### src/rtl/dmem_arbiter.sv
// -----------------------------------------------------------------------------
// dmem_arbiter
//
// Shares the single-ported 64-word data memory between the CPU memory stage
// and a secondary requester (DMA / debug loader). The CPU normally has
// priority. When the fairness option is built in, a starvation counter forces
// the DMA in for one cycle after it has been refused MAX_WAIT cycles in a row.
// Read data from the memory (registered, one cycle of latency) is steered back
// to whichever port issued the read.
//
// Build option:
//   DMEM_ARB_FAIRNESS_EN  defined   -> starvation counter + DMA_FORCE slot
//                         undefined -> strict CPU priority (DMA may starve)
//
// Ports:
//   CLOCK_50, RESET_N       clock (rising edge), async active-low reset
//   cpu_req/we/addr/wdata   CPU access request
//   cpu_stall               CPU must hold its request (DMA owns the memory)
//   cpu_rvalid/cpu_rdata    load data for the CPU's previous granted read
//   dma_req/we/addr/wdata   DMA access request (held stable until granted)
//   dma_gnt                 DMA access accepted this cycle
//   dma_rvalid/dma_rdata    read data for the DMA's previous granted read
//   mem_we/addr/wdata       memory command from the winning port
//   mem_rdata               memory read data, valid the cycle after the address
// -----------------------------------------------------------------------------
module dmem_arbiter #(
    parameter int ADDR_W   = 6,
    parameter int DATA_W   = 32,
    parameter int MAX_WAIT = 4
) (
    input  logic              CLOCK_50,
    input  logic              RESET_N,
    input  logic              cpu_req,
    input  logic              cpu_we,
    input  logic [ADDR_W-1:0] cpu_addr,
    input  logic [DATA_W-1:0] cpu_wdata,
    output logic              cpu_stall,
    output logic              cpu_rvalid,
    output logic [DATA_W-1:0] cpu_rdata,
    input  logic              dma_req,
    input  logic              dma_we,
    input  logic [ADDR_W-1:0] dma_addr,
    input  logic [DATA_W-1:0] dma_wdata,
    output logic              dma_gnt,
    output logic              dma_rvalid,
    output logic [DATA_W-1:0] dma_rdata,
    output logic              mem_we,
    output logic [ADDR_W-1:0] mem_addr,
    output logic [DATA_W-1:0] mem_wdata,
    input  logic [DATA_W-1:0] mem_rdata
);

    typedef enum logic [0:0] {
        CPU_PRI   = 1'b0,
        DMA_FORCE = 1'b1
    } owner_e;

    owner_e owner_s;
    logic   cpu_sel_s;
    logic   dma_sel_s;
    logic   cpu_win_s;
    logic   dma_win_s;
    logic   rsel_cpu_r;
    logic   rsel_dma_r;

    // The 4-bit starvation counter cannot represent a threshold outside 1..15.
    if ((MAX_WAIT < 32'sd1) || (MAX_WAIT > 32'sd15)) begin : g_bad_max_wait
        $error("dmem_arbiter: MAX_WAIT must be in 1..15");
    end

`ifdef DMEM_ARB_FAIRNESS_EN
    localparam logic [3:0] MAX_WAIT_C = 4'(MAX_WAIT);

    owner_e     owner_r;
    owner_e     owner_nxt_s;
    logic [3:0] wait_cnt_r;
    logic [3:0] wait_cnt_nxt_s;

    function automatic logic [3:0] sat_inc4(input logic [3:0] v);
        logic [3:0] r;
        if (v == 4'd15) begin
            r = 4'd15;
        end else begin
            r = v + 4'd1;
        end
        return r;
    endfunction

    // Owner state and starvation counter registers.
    always_ff @(posedge CLOCK_50 or negedge RESET_N) begin
        if (!RESET_N) begin
            owner_r    <= CPU_PRI;
            wait_cnt_r <= 4'd0;
        end else begin
            owner_r    <= owner_nxt_s;
            wait_cnt_r <= wait_cnt_nxt_s;
        end
    end

    // Count consecutive refusals; the forced slot lasts exactly one cycle.
    always_comb begin
        wait_cnt_nxt_s = 4'd0;
        owner_nxt_s    = CPU_PRI;
        if (dma_req && !dma_sel_s) begin
            wait_cnt_nxt_s = sat_inc4(wait_cnt_r);
        end else begin
            wait_cnt_nxt_s = 4'd0;
        end
        case (owner_r)
            CPU_PRI: begin
                if (wait_cnt_nxt_s >= MAX_WAIT_C) begin
                    owner_nxt_s = DMA_FORCE;
                end else begin
                    owner_nxt_s = CPU_PRI;
                end
            end
            DMA_FORCE: owner_nxt_s = CPU_PRI;
            default:   owner_nxt_s = CPU_PRI;
        endcase
    end

    assign owner_s = owner_r;
`else
    assign owner_s = CPU_PRI;
`endif

    // Priority decision for this cycle from the current owner and requests.
    always_comb begin
        cpu_sel_s = 1'b0;
        dma_sel_s = 1'b0;
        case (owner_s)
            CPU_PRI: begin
                if (cpu_req) begin
                    cpu_sel_s = 1'b1;
                end else if (dma_req) begin
                    dma_sel_s = 1'b1;
                end else begin
                    cpu_sel_s = 1'b0;
                    dma_sel_s = 1'b0;
                end
            end
            DMA_FORCE: begin
                if (dma_req) begin
                    dma_sel_s = 1'b1;
                end else if (cpu_req) begin
                    cpu_sel_s = 1'b1;
                end else begin
                    cpu_sel_s = 1'b0;
                    dma_sel_s = 1'b0;
                end
            end
            default: begin
                cpu_sel_s = 1'b0;
                dma_sel_s = 1'b0;
            end
        endcase
    end

    // Nothing is granted while reset is asserted, so every output reads 0.
    assign cpu_win_s = cpu_sel_s & RESET_N;
    assign dma_win_s = dma_sel_s & RESET_N;

    assign cpu_stall = cpu_req & dma_win_s;
    assign dma_gnt   = dma_win_s;

    // Memory command mux: the winner drives the memory, otherwise idle zeros.
    always_comb begin
        mem_we    = 1'b0;
        mem_addr  = {ADDR_W{1'b0}};
        mem_wdata = {DATA_W{1'b0}};
        if (cpu_win_s) begin
            mem_we    = cpu_we;
            mem_addr  = cpu_addr;
            mem_wdata = cpu_wdata;
        end else if (dma_win_s) begin
            mem_we    = dma_we;
            mem_addr  = dma_addr;
            mem_wdata = dma_wdata;
        end else begin
            mem_we    = 1'b0;
            mem_addr  = {ADDR_W{1'b0}};
            mem_wdata = {DATA_W{1'b0}};
        end
    end

    // Remember which port issued a read so the registered data goes back to it.
    always_ff @(posedge CLOCK_50 or negedge RESET_N) begin
        if (!RESET_N) begin
            rsel_cpu_r <= 1'b0;
            rsel_dma_r <= 1'b0;
        end else begin
            rsel_cpu_r <= cpu_sel_s & ~cpu_we;
            rsel_dma_r <= dma_sel_s & ~dma_we;
        end
    end

    assign cpu_rvalid = rsel_cpu_r;
    assign dma_rvalid = rsel_dma_r;
    assign cpu_rdata  = rsel_cpu_r ? mem_rdata : {DATA_W{1'b0}};
    assign dma_rdata  = rsel_dma_r ? mem_rdata : {DATA_W{1'b0}};

endmodule

### config.mk
export PLATFORM = ihp-sg13g2
export DESIGN_NAME = dmem_arbiter
export DESIGN_NICKNAME = d
export VERILOG_FILES = /design/src/rtl/dmem_arbiter.sv
export SDC_FILE = /design/constraint.sdc
export NUM_CORES = 1
export LEC_CHECK = 0
export BUFFER_PORTS_ARGS = -buffer_cell sg13g2_buf_2
export CAP_MARGIN = 20
export CORE_MARGIN = 24
export CORE_UTILIZATION = 28
export DETAILED_ROUTE_END_ITERATION = 16
export PLACE_DENSITY = 0.89
export SLEW_MARGIN = 20
export SYNTH_ARGS = -nofsm -noshare
export SYNTH_HDL_FRONTEND = slang
export SYNTH_SLANG_ARGS = --single-unit
### constraint.sdc
create_clock -name CLOCK_50 -period 0.8 [get_ports CLOCK_50]
set_clock_uncertainty 0.05 [all_clocks]
set_input_delay 0.04 -clock CLOCK_50 [delete_from_list [all_inputs] [get_ports CLOCK_50]]
set_output_delay 0.04 -clock CLOCK_50 [all_outputs]
set_load 0.05 [all_outputs]
# Yosys cells after proc, flatten, opt, wreduce, memory -nomap -nowiden

Index checks and enable logic that the tools add are counted.

Shifts and indexed selects: 0
Multipliers: 0
$lt $le $gt $ge: 0
$add $sub $neg: 0
Bitwise operators: 7
Reductions and logical operators: 0
Equality and inequality tests: 0
Muxes and demuxes: 11
Div/mod/pow operators: 0

Operators with widths:

| operator           | number |
|---|---|
| 32-bit two-way mux | 4 |
| 6-bit two-way mux  | 2 |
| 1-bit bitwise AND  | 5 |
| 1-bit two-way mux  | 5 |
| 1-bit inverter     | 2 |

Output and inout port bits: 107
Memories: 0
Logic and storage cells: 20
Bits in read-only memories: 0
Bits in registers: 2
Memory bits (writable): 0
Bits of input ports: 114
Latch bits: 0

# Longest topological paths before layout

Gate-level depths: netlist of the first run.

Depth after elaboration: 5
Mapped depth: 5
Mapped depth without buffers: 2

# Worst setup path after synthesis of the first run

Ideal clock, no wire load.

Kind: reg-to-output
Start: register rsel_cpu_r, in the netlist cpu_rvalid
End: output cpu_rdata[10]
Path slack: -121 ps
Arrival time: 831 ps
Cell stages (with the launch flop): 4
Cell sequence: dfrbpq_1 buf_1 buf_1 and2_1

Cells in the longest elaborated chain, start to end: 1

Ends and longest elaborated chain:

| item                     | RTL line | RTL |
|---|---|---|
| start: declaration       | 63       | `logic rsel_cpu_r;` |
| start signal: assignment | 192      | `rsel_cpu_r <= cpu_sel_s & ~cpu_we;` |
| 32-bit two-way mux       | 199      | `assign cpu_rdata = rsel_cpu_r ? mem_rdata : {DATA_W{1'b0}};` |
| end: declaration         | 39       | `output logic [DATA_W-1:0] cpu_rdata,` |

No other way between the ends.

# Worst setup path in the final report of the first run

Start: input cpu_req
End: output mem_wdata[13]

Cells in the longest elaborated chain, start to end: 4

Ends and longest elaborated chain:

| item                 | RTL line | RTL |
|---|---|---|
| start: declaration   | 33       | `input logic cpu_req,` |
| 1-bit two-way mux    | 133      | `if (cpu_req) begin` |
| 1-bit bitwise AND    | 161      | `assign dma_win_s = dma_sel_s & RESET_N;` |
| 32-bit two-way mux   | 175      | `end else if (dma_win_s) begin` |
| 32-bit two-way mux * | 171      | `if (cpu_win_s) begin` |
| end: declaration     | 49       | `output logic [DATA_W-1:0] mem_wdata,` |

Every way passes the cells marked *; elsewhere a longest branch is shown, timed or not.

==> results of run 1 <==
## layout by cell type, fill, tap and decap left out, types with 3 or more instances in the layout
master	Yosys	layout
nor2b_1	3	3
buf_8	3	82
o21ai_1	38	38
buf_4	1	30
and2_2	0	63
buf_2	3	141
buf_1	21	7
nand3_1	38	38
buf_16	0	5
nand2_1	39	39
## worst paths after layout
path	start	endpoint	slack (ns)	depth (start not counted)
max in group asynchronous	RESET_N	cpu_rvalid	0.33	3
hold / removal	cpu_req	cpu_rvalid	0.13	3
setup / recovery	cpu_req	mem_wdata[13]	-0.07	7
min in group asynchronous	RESET_N	dma_rvalid	0.21	2
## power groups by stage
| stage | logic (mW) | registers, mW | clock network (mW) |
|---|---|---|---|
| finish | 1.45 | 0.149 | 0.198 |
| global placement | 1.04 | 0.146 | 0 |
| detailed placement | 1.06 | 0.146 | 0 |
| CTS | 1.19 | 0.146 | 0.180 |
| global route | 1.50 | 0.149 | 0.206 |
| floorplan | 0.629 | 0.151 | 0 |
## cells by family (layout without fill, tap and decap cells)
group | Yosys count | in the layout
other | 1 | 1
AOI/OAI and AO/OA | 39 | 39
buffers and inverters | 29 | 268
DFF | 2 | 2
and+or+nand+nor | 147 | 147
## sequential cells by signal, indices dropped and copies added (netlist names)
signal	cells
cpu_rvalid	1
dma_rvalid	1
## metal layers
| layer | GRT usage | vias to the layer above | routed length (um) |
|---|---|---|---|
| Metal1 | - | 1185 | - |
| Metal2 | 0.3011 | 1376 | 8497 |
| Metal3 | 0.1925 | 270 | 8976 |
| Metal4 | 0.005245 | 4 | 2015 |
| Metal5 | 0 | - | 17 |
## through the flow
step           setup WS (ns)  instance area, um^2
6_report            -0.07407                 5813
5_1_grt              -0.1119                 5813
4_1_cts             -0.02432                 4982
3_5_place_dp         -0.3234                 4244
3_3_place_gp         0.02505                 4229
2_1_floorplan       -0.07084                 2192
## synth_stat cells
master	instances	area share
and2_1	65	0.29
nand2b_2	1	0.0073
buf_8	3	0.035
nand2_1	39	0.14
a21oi_1	1	0.0045
buf_4	1	0.0073
buf_1	21	0.076
nand3b_1	1	0.0063
nand3_1	38	0.17
inv_1	1	0.0027
tielo	1	0.0036
buf_2	3	0.014
nor2b_1	3	0.014
o21ai_1	38	0.17
dfrbpq_1	2	0.049
## cell type report
| cell class | count | area (um^2) |
|---|---|---|
| flip-flops and latches | 2 | 101.6 |
| clock buffers | 3 | 43.55 |
| multi-input cells | 186 | 1740 |
| repair buffers | 264 | 3915 |
| fillers | 184 | 892.7 |
| tie cells | 1 | 7.258 |
| inverters | 1 | 5.443 |
## worst min-delay path: cells and delay by family
kind / cells / cell delay (ns)
buffers and inverters: 2 / 0.16
AND/OR/NAND/NOR: 1 / 0.09
## repair_timing
action / 4_1_cts / 5_1_grt
setup buffers: 3 / 3
endpoints found under the hold margin: 2 / 0
endpoints found under the setup margin: 79 / 103
resized for setup: 99 / 106
hold buffers: 2 / 0
pin swaps: 18 / 6
==> reports/metrics.cfg, run 1 <==
[route]
wl_um = 19510
viasPerCell = 6.204
drtIter0Drc = 359
drc = 0
firstDrtPassIters = 5
vias = 2835
drt-wirelength-per-cell_um = 42.68
drtAntennaViolNets = 0

[floorplanning]
die_w_um = 132.5
nWellTaps = 0
start_util = 0.2984
die-area_um2 = 17570
core_area_um2 = 6706
num_rows = 21
num_io_pins = 221
die_h_um = 132.5

[timing]
max_freq_mhz = 1144
tightest_slew_ns = 0.1670
relSlewSlack = 0.9334
period_share = 1.093
drv_fanout = 0
finalMaxSlewViolations = 0
hold_violations = 0
finalSetupViolCount = 65
fin_ws_ns = -0.07407
post-route-min-period_ns = 0.8741
fin_tns_setup_ns = -2.664
rsz0062_at_grt = true
whs_ns = 0.1301

[layout]
fin_cells = 457
final_nets = 573
diodes = 0
syn_to_final_growth_pct = 190.5
drive_above_1_share = 0.7090
final_core_util = 0.8669

[worst_setup_path]
start_kind = input port
worstSetupEndpointType = output port
critPathBufInv = 5
crit_type = in2out
arrival_ns = 0.78
cp_top_family = buffers and inverters
crit_fanout = 4
path_cells = buf_16 > nand2b_2 > buf_8 > buf_8 > buf_8 > o21ai_1 > buf_4
crit_top_cell = buf_8
worst_path_max_delay_cell = buf_4
required_ns = 0.71
cpPeakStageDelay_ns = 0.16

[place]
dp_cells = 448
io_buffers = 219
gp_congestion = 0.6861
hpwl_um = 12320

[clocking]
clock-root-buffer = buf_4
clk_pin_slew_ns = 0.02
htreeDepth = 1
tritoncts = built
cts_sinks = 2
cts-buffers-inserted = 3
clockBufferDepth = 2

[pwr]
comb_power_share = 0.806
internal_power_mw = 0.9416
switchingPower_mw = 0.8506
p_clk_frac = 0.110
ir_drop_mv = 5.579
power_leakage_nw = 167.3
switching_share = 0.4746
sequentialPowerShare = 0.083
p_per_area_nw_per_um2 = 308.3
p_total_mw = 1.792

[global_routing]
gr-total-overflow = 0
grt_max_degree = 9
grt_pass1_wl_um = 22490
grtUsageTotal = 0.1214
grt_pass1_vias = 2456
antenna_found_initial = 0

[logic_synthesis]
syn-cell-area_um2 = 2001
synth_fp_nets = 332
yosys.area_share.simple = 0.6355
ys_warn_count = 1
synth_seq_cells = 2
synth_mux_area_frac = 0
seq_area_frac_synth = 0.04896
synth_comb_area_leader = simple AND/OR/NAND/NOR gates
avgSynthCellArea_um2 = 9.180
synth_cells = 218
synth-xor-area-share = 0
synth_cell_types = 15
synth_compound_area_frac = 0.1768

[min_path]
hold_class = in2reg

[run]
drv_cap = 0

[outcome]
violations = negative setup slack
outcome = complete, but fails checks

No activity file was read; power rests on OpenSTA's default activity.
==> run 2, diff against run 1 <==
--- a/config.mk
+++ b/config.mk
@@ -5,12 +5,13 @@
 export SDC_FILE = /design/constraint.sdc
 export NUM_CORES = 1
 export LEC_CHECK = 0
+export ABC_AREA = 1
 export BUFFER_PORTS_ARGS = -buffer_cell sg13g2_buf_2
 export CAP_MARGIN = 20
 export CORE_MARGIN = 24
-export CORE_UTILIZATION = 28
+export CORE_UTILIZATION = 29
 export DETAILED_ROUTE_END_ITERATION = 16
-export PLACE_DENSITY = 0.89
+export PLACE_DENSITY = 0.87
 export SLEW_MARGIN = 20
 export SYNTH_ARGS = -nofsm -noshare
 export SYNTH_HDL_FRONTEND = slang
==> reports/metrics.cfg, run 2 <==
[global_routing]
antenna_found_initial = 0  ; unchanged
grt_pass1_wl_um = 18910  ; -16%
grt_pass1_vias = 2368  ; -3.6%
gr-total-overflow = 0  ; unchanged
grt_max_degree = 9  ; unchanged
grtUsageTotal = 0.09656  ; -0.02488

[floorplanning]
num_rows = 22  ; +4.8%
nWellTaps = 0  ; unchanged
die_h_um = 135.8  ; +2.4%
core_area_um2 = 7265  ; +8.3%
num_io_pins = 221  ; unchanged
start_util = 0.3074  ; +0.009012
die-area_um2 = 18430  ; +4.9%
die_w_um = 135.8  ; +2.4%

[route]
drtAntennaViolNets = 0  ; unchanged
viasPerCell = 5.257  ; -15%
drc = 0  ; unchanged
wl_um = 17670  ; -9.4%
vias = 2723  ; -4.0%
drtIter0Drc = 271  ; -25%
drt-wirelength-per-cell_um = 34.11  ; -20%
firstDrtPassIters = 4  ; -1

[outcome]
violations = negative hold slack, negative setup slack
outcome = complete, but fails checks

[clocking]
tritoncts = built
htreeDepth = 1  ; unchanged
clk_pin_slew_ns = 0.02  ; about the same
clockBufferDepth = 2  ; unchanged
cts_sinks = 2  ; unchanged
cts-buffers-inserted = 3  ; unchanged
clock-root-buffer = buf_4

[worst_setup_path]
required_ns = 0.71  ; about the same
crit_fanout = 8  ; +4
worstSetupEndpointType = output port
start_kind = flip-flop
arrival_ns = 0.80  ; +0.02 ns
crit_type = reg2out

[timing]
relSlewSlack = 0.9353  ; +0.001903
finalMaxSlewViolations = 0  ; unchanged
period_share = 1.114  ; +0.02095
tightest_slew_ns = 0.1622  ; -0.004771 ns
drv_fanout = 0  ; unchanged
finalSetupViolCount = 67  ; +3.1%
fin_ws_ns = -0.09084  ; -0.01676 ns
whs_ns = -0.0008401  ; -0.1309 ns
rsz0062_at_grt = true
hold_violations = 1  ; +1
post-route-min-period_ns = 0.8908  ; +0.01676 ns
max_freq_mhz = 1123  ; -1.9%

[logic_synthesis]
synth_top_area_frac = 0.4289  ; +0.1343
avgSynthCellArea_um2 = 8.063  ; -12%
syn-cell-area_um2 = 2234  ; +12%
synth_cells = 277  ; +27%
synth.most_common_cell = nand2_1
synth_top_area_cell = nand2_1
synthTopCellsByCount = nand2_1 (132), inv_1 (64), nand3_1 (39), buf_2 (12), nand2_2 (11)
synth_cell_types = 14  ; -1
synth_seq_cells = 2  ; unchanged
synth_fp_nets = 391  ; +18%
ys_warn_count = 1  ; unchanged
synth_area_leaders = nand2_1 (43%), nand3_1 (16%), inv_1 (16%), buf_8 (7.4%), nand2_2 (5.4%)
synthFlopType = dfrbpq_1
seq_area_frac_synth = 0.04387  ; -0.005091

[pwr]
ir_drop_mv = 2.615  ; -53%
p_per_area_nw_per_um2 = 283.5  ; -8.1%
power_leakage_nw = 180.0  ; +7.6%
p_total_mw = 1.722  ; -3.9%

[place]
io_buffers = 219  ; unchanged
gp_congestion = 0.6067  ; -12%
hpwl_um = 11820  ; -4.1%
dp_cells = 505  ; +13%

[layout]
fin_cells = 518  ; +13%
layout_common_cells = buf_2 (142), buf_8 (85), nand2_1 (73)
drive_above_1_share = 0.7510  ; +0.04199
n_fill_cell = 241  ; +31%
diodes = 0  ; unchanged
final_nets = 634  ; +11%
final_common_cell = buf_2
syn_to_final_growth_pct = 172.0

[min_path]
hold_path_end = cpu_rvalid
hold_class = in2reg
hold_path_startpoint = cpu_req
hold_path_depth = 2  ; -1

[run]
drv_cap = 0  ; unchanged

## run 2: worst max path at each step
stage / start / to / slack (ns) / cells past startpoint
floorplan: cpu_rvalid / cpu_rdata[10] / 0.04 / 4
global placement: cpu_req / mem_wdata[18] / 0.04 / 6
detailed placement: RESET_N / mem_wdata[24] / -0.12 / 8
CTS: cpu_rvalid / cpu_rdata[10] / -0.03 / 4
global route: dma_rvalid / dma_rdata[4] / -0.12 / 4
finish: dma_rvalid / dma_rdata[4] / -0.09 / 4
## run 2: kinds of logic (layout without fill, tap and decap cells)
logic type	after synthesis	after routing	share of synthesized area
DFF	2	2	0.04387
and+or+nand+nor	186	186	0.6580
buffers and inverters	88	329	0.2949
other	1	1	0.003249
## run 2: area by class of cell
cell class / instances / area (um^2) / share of cell area
inverters: 66 / 493.5 / 0.08124
flip-flops and latches: 2 / 101.6 / 0.01673
repair buffers: 260 / 3745 / 0.6165
multi-input cells: 186 / 1684 / 0.2772
tie cells: 1 / 7.258 / 0.001195
clock buffers: 3 / 43.55 / 0.007168
## run 2: repair_timing
| action | 4_1_cts | 5_1_grt |
|---|---|---|
| setup buffers | 0 | 6 |
| pin swaps | 0 | 25 |
| gates resized for setup | 80 | 181 |
| endpoints found under the setup margin | 81 | 98 |
| hold buffers | 4 | 0 |
| hold endpoints to repair | 2 | 0 |
## run 2: power breakdown
part,internal [mW],switching [mW],total [mW]
clock network,0.136,0.0444,0.180
registers,0.142,0.0106,0.153
logic,0.611,0.778,1.39
total,0.889,0.833,1.72
## run 2: metrics by stage
| stage | hold WS (ns) | setup slack [ns] | TNS (ns) | area (um^2) | util |
|---|---|---|---|---|---|
| 2_1_floorplan | 0.04274 | 0.03938 | 0 | 2346 | - |
| 5_1_grt | 0.004479 | -0.1231 | -4.316 | 6075 | 0.8362 |
| 3_3_place_gp | 0.1157 | 0.04460 | 0 | 4295 | 0.5912 |
| 3_5_place_dp | 0.1175 | -0.1207 | -1.239 | 4316 | 0.5942 |
| 6_report | -0.0008401 | -0.09084 | -1.965 | 6075 | 0.8362 |
| 4_1_cts | 0.02060 | -0.03037 | -0.5707 | 4814 | 0.6626 |
## run 2: layer usage
metal	GRT usage	vias up	part of all wire	routed length, um
Metal1	-	1267	-	-
Metal2	0.2387	1294	0.48	8429
Metal3	0.1552	160	0.45	7920
Metal4	0.002290	2	0.074	1305
Metal5	0	-	0.00068	12
## run 2: critical path: stages, from the launching register on
cell,delay (ns)
dfrbpq_2,0.28
buf_8,0.13
nand2_1,0.09
inv_2,0.05
buf_8,0.09
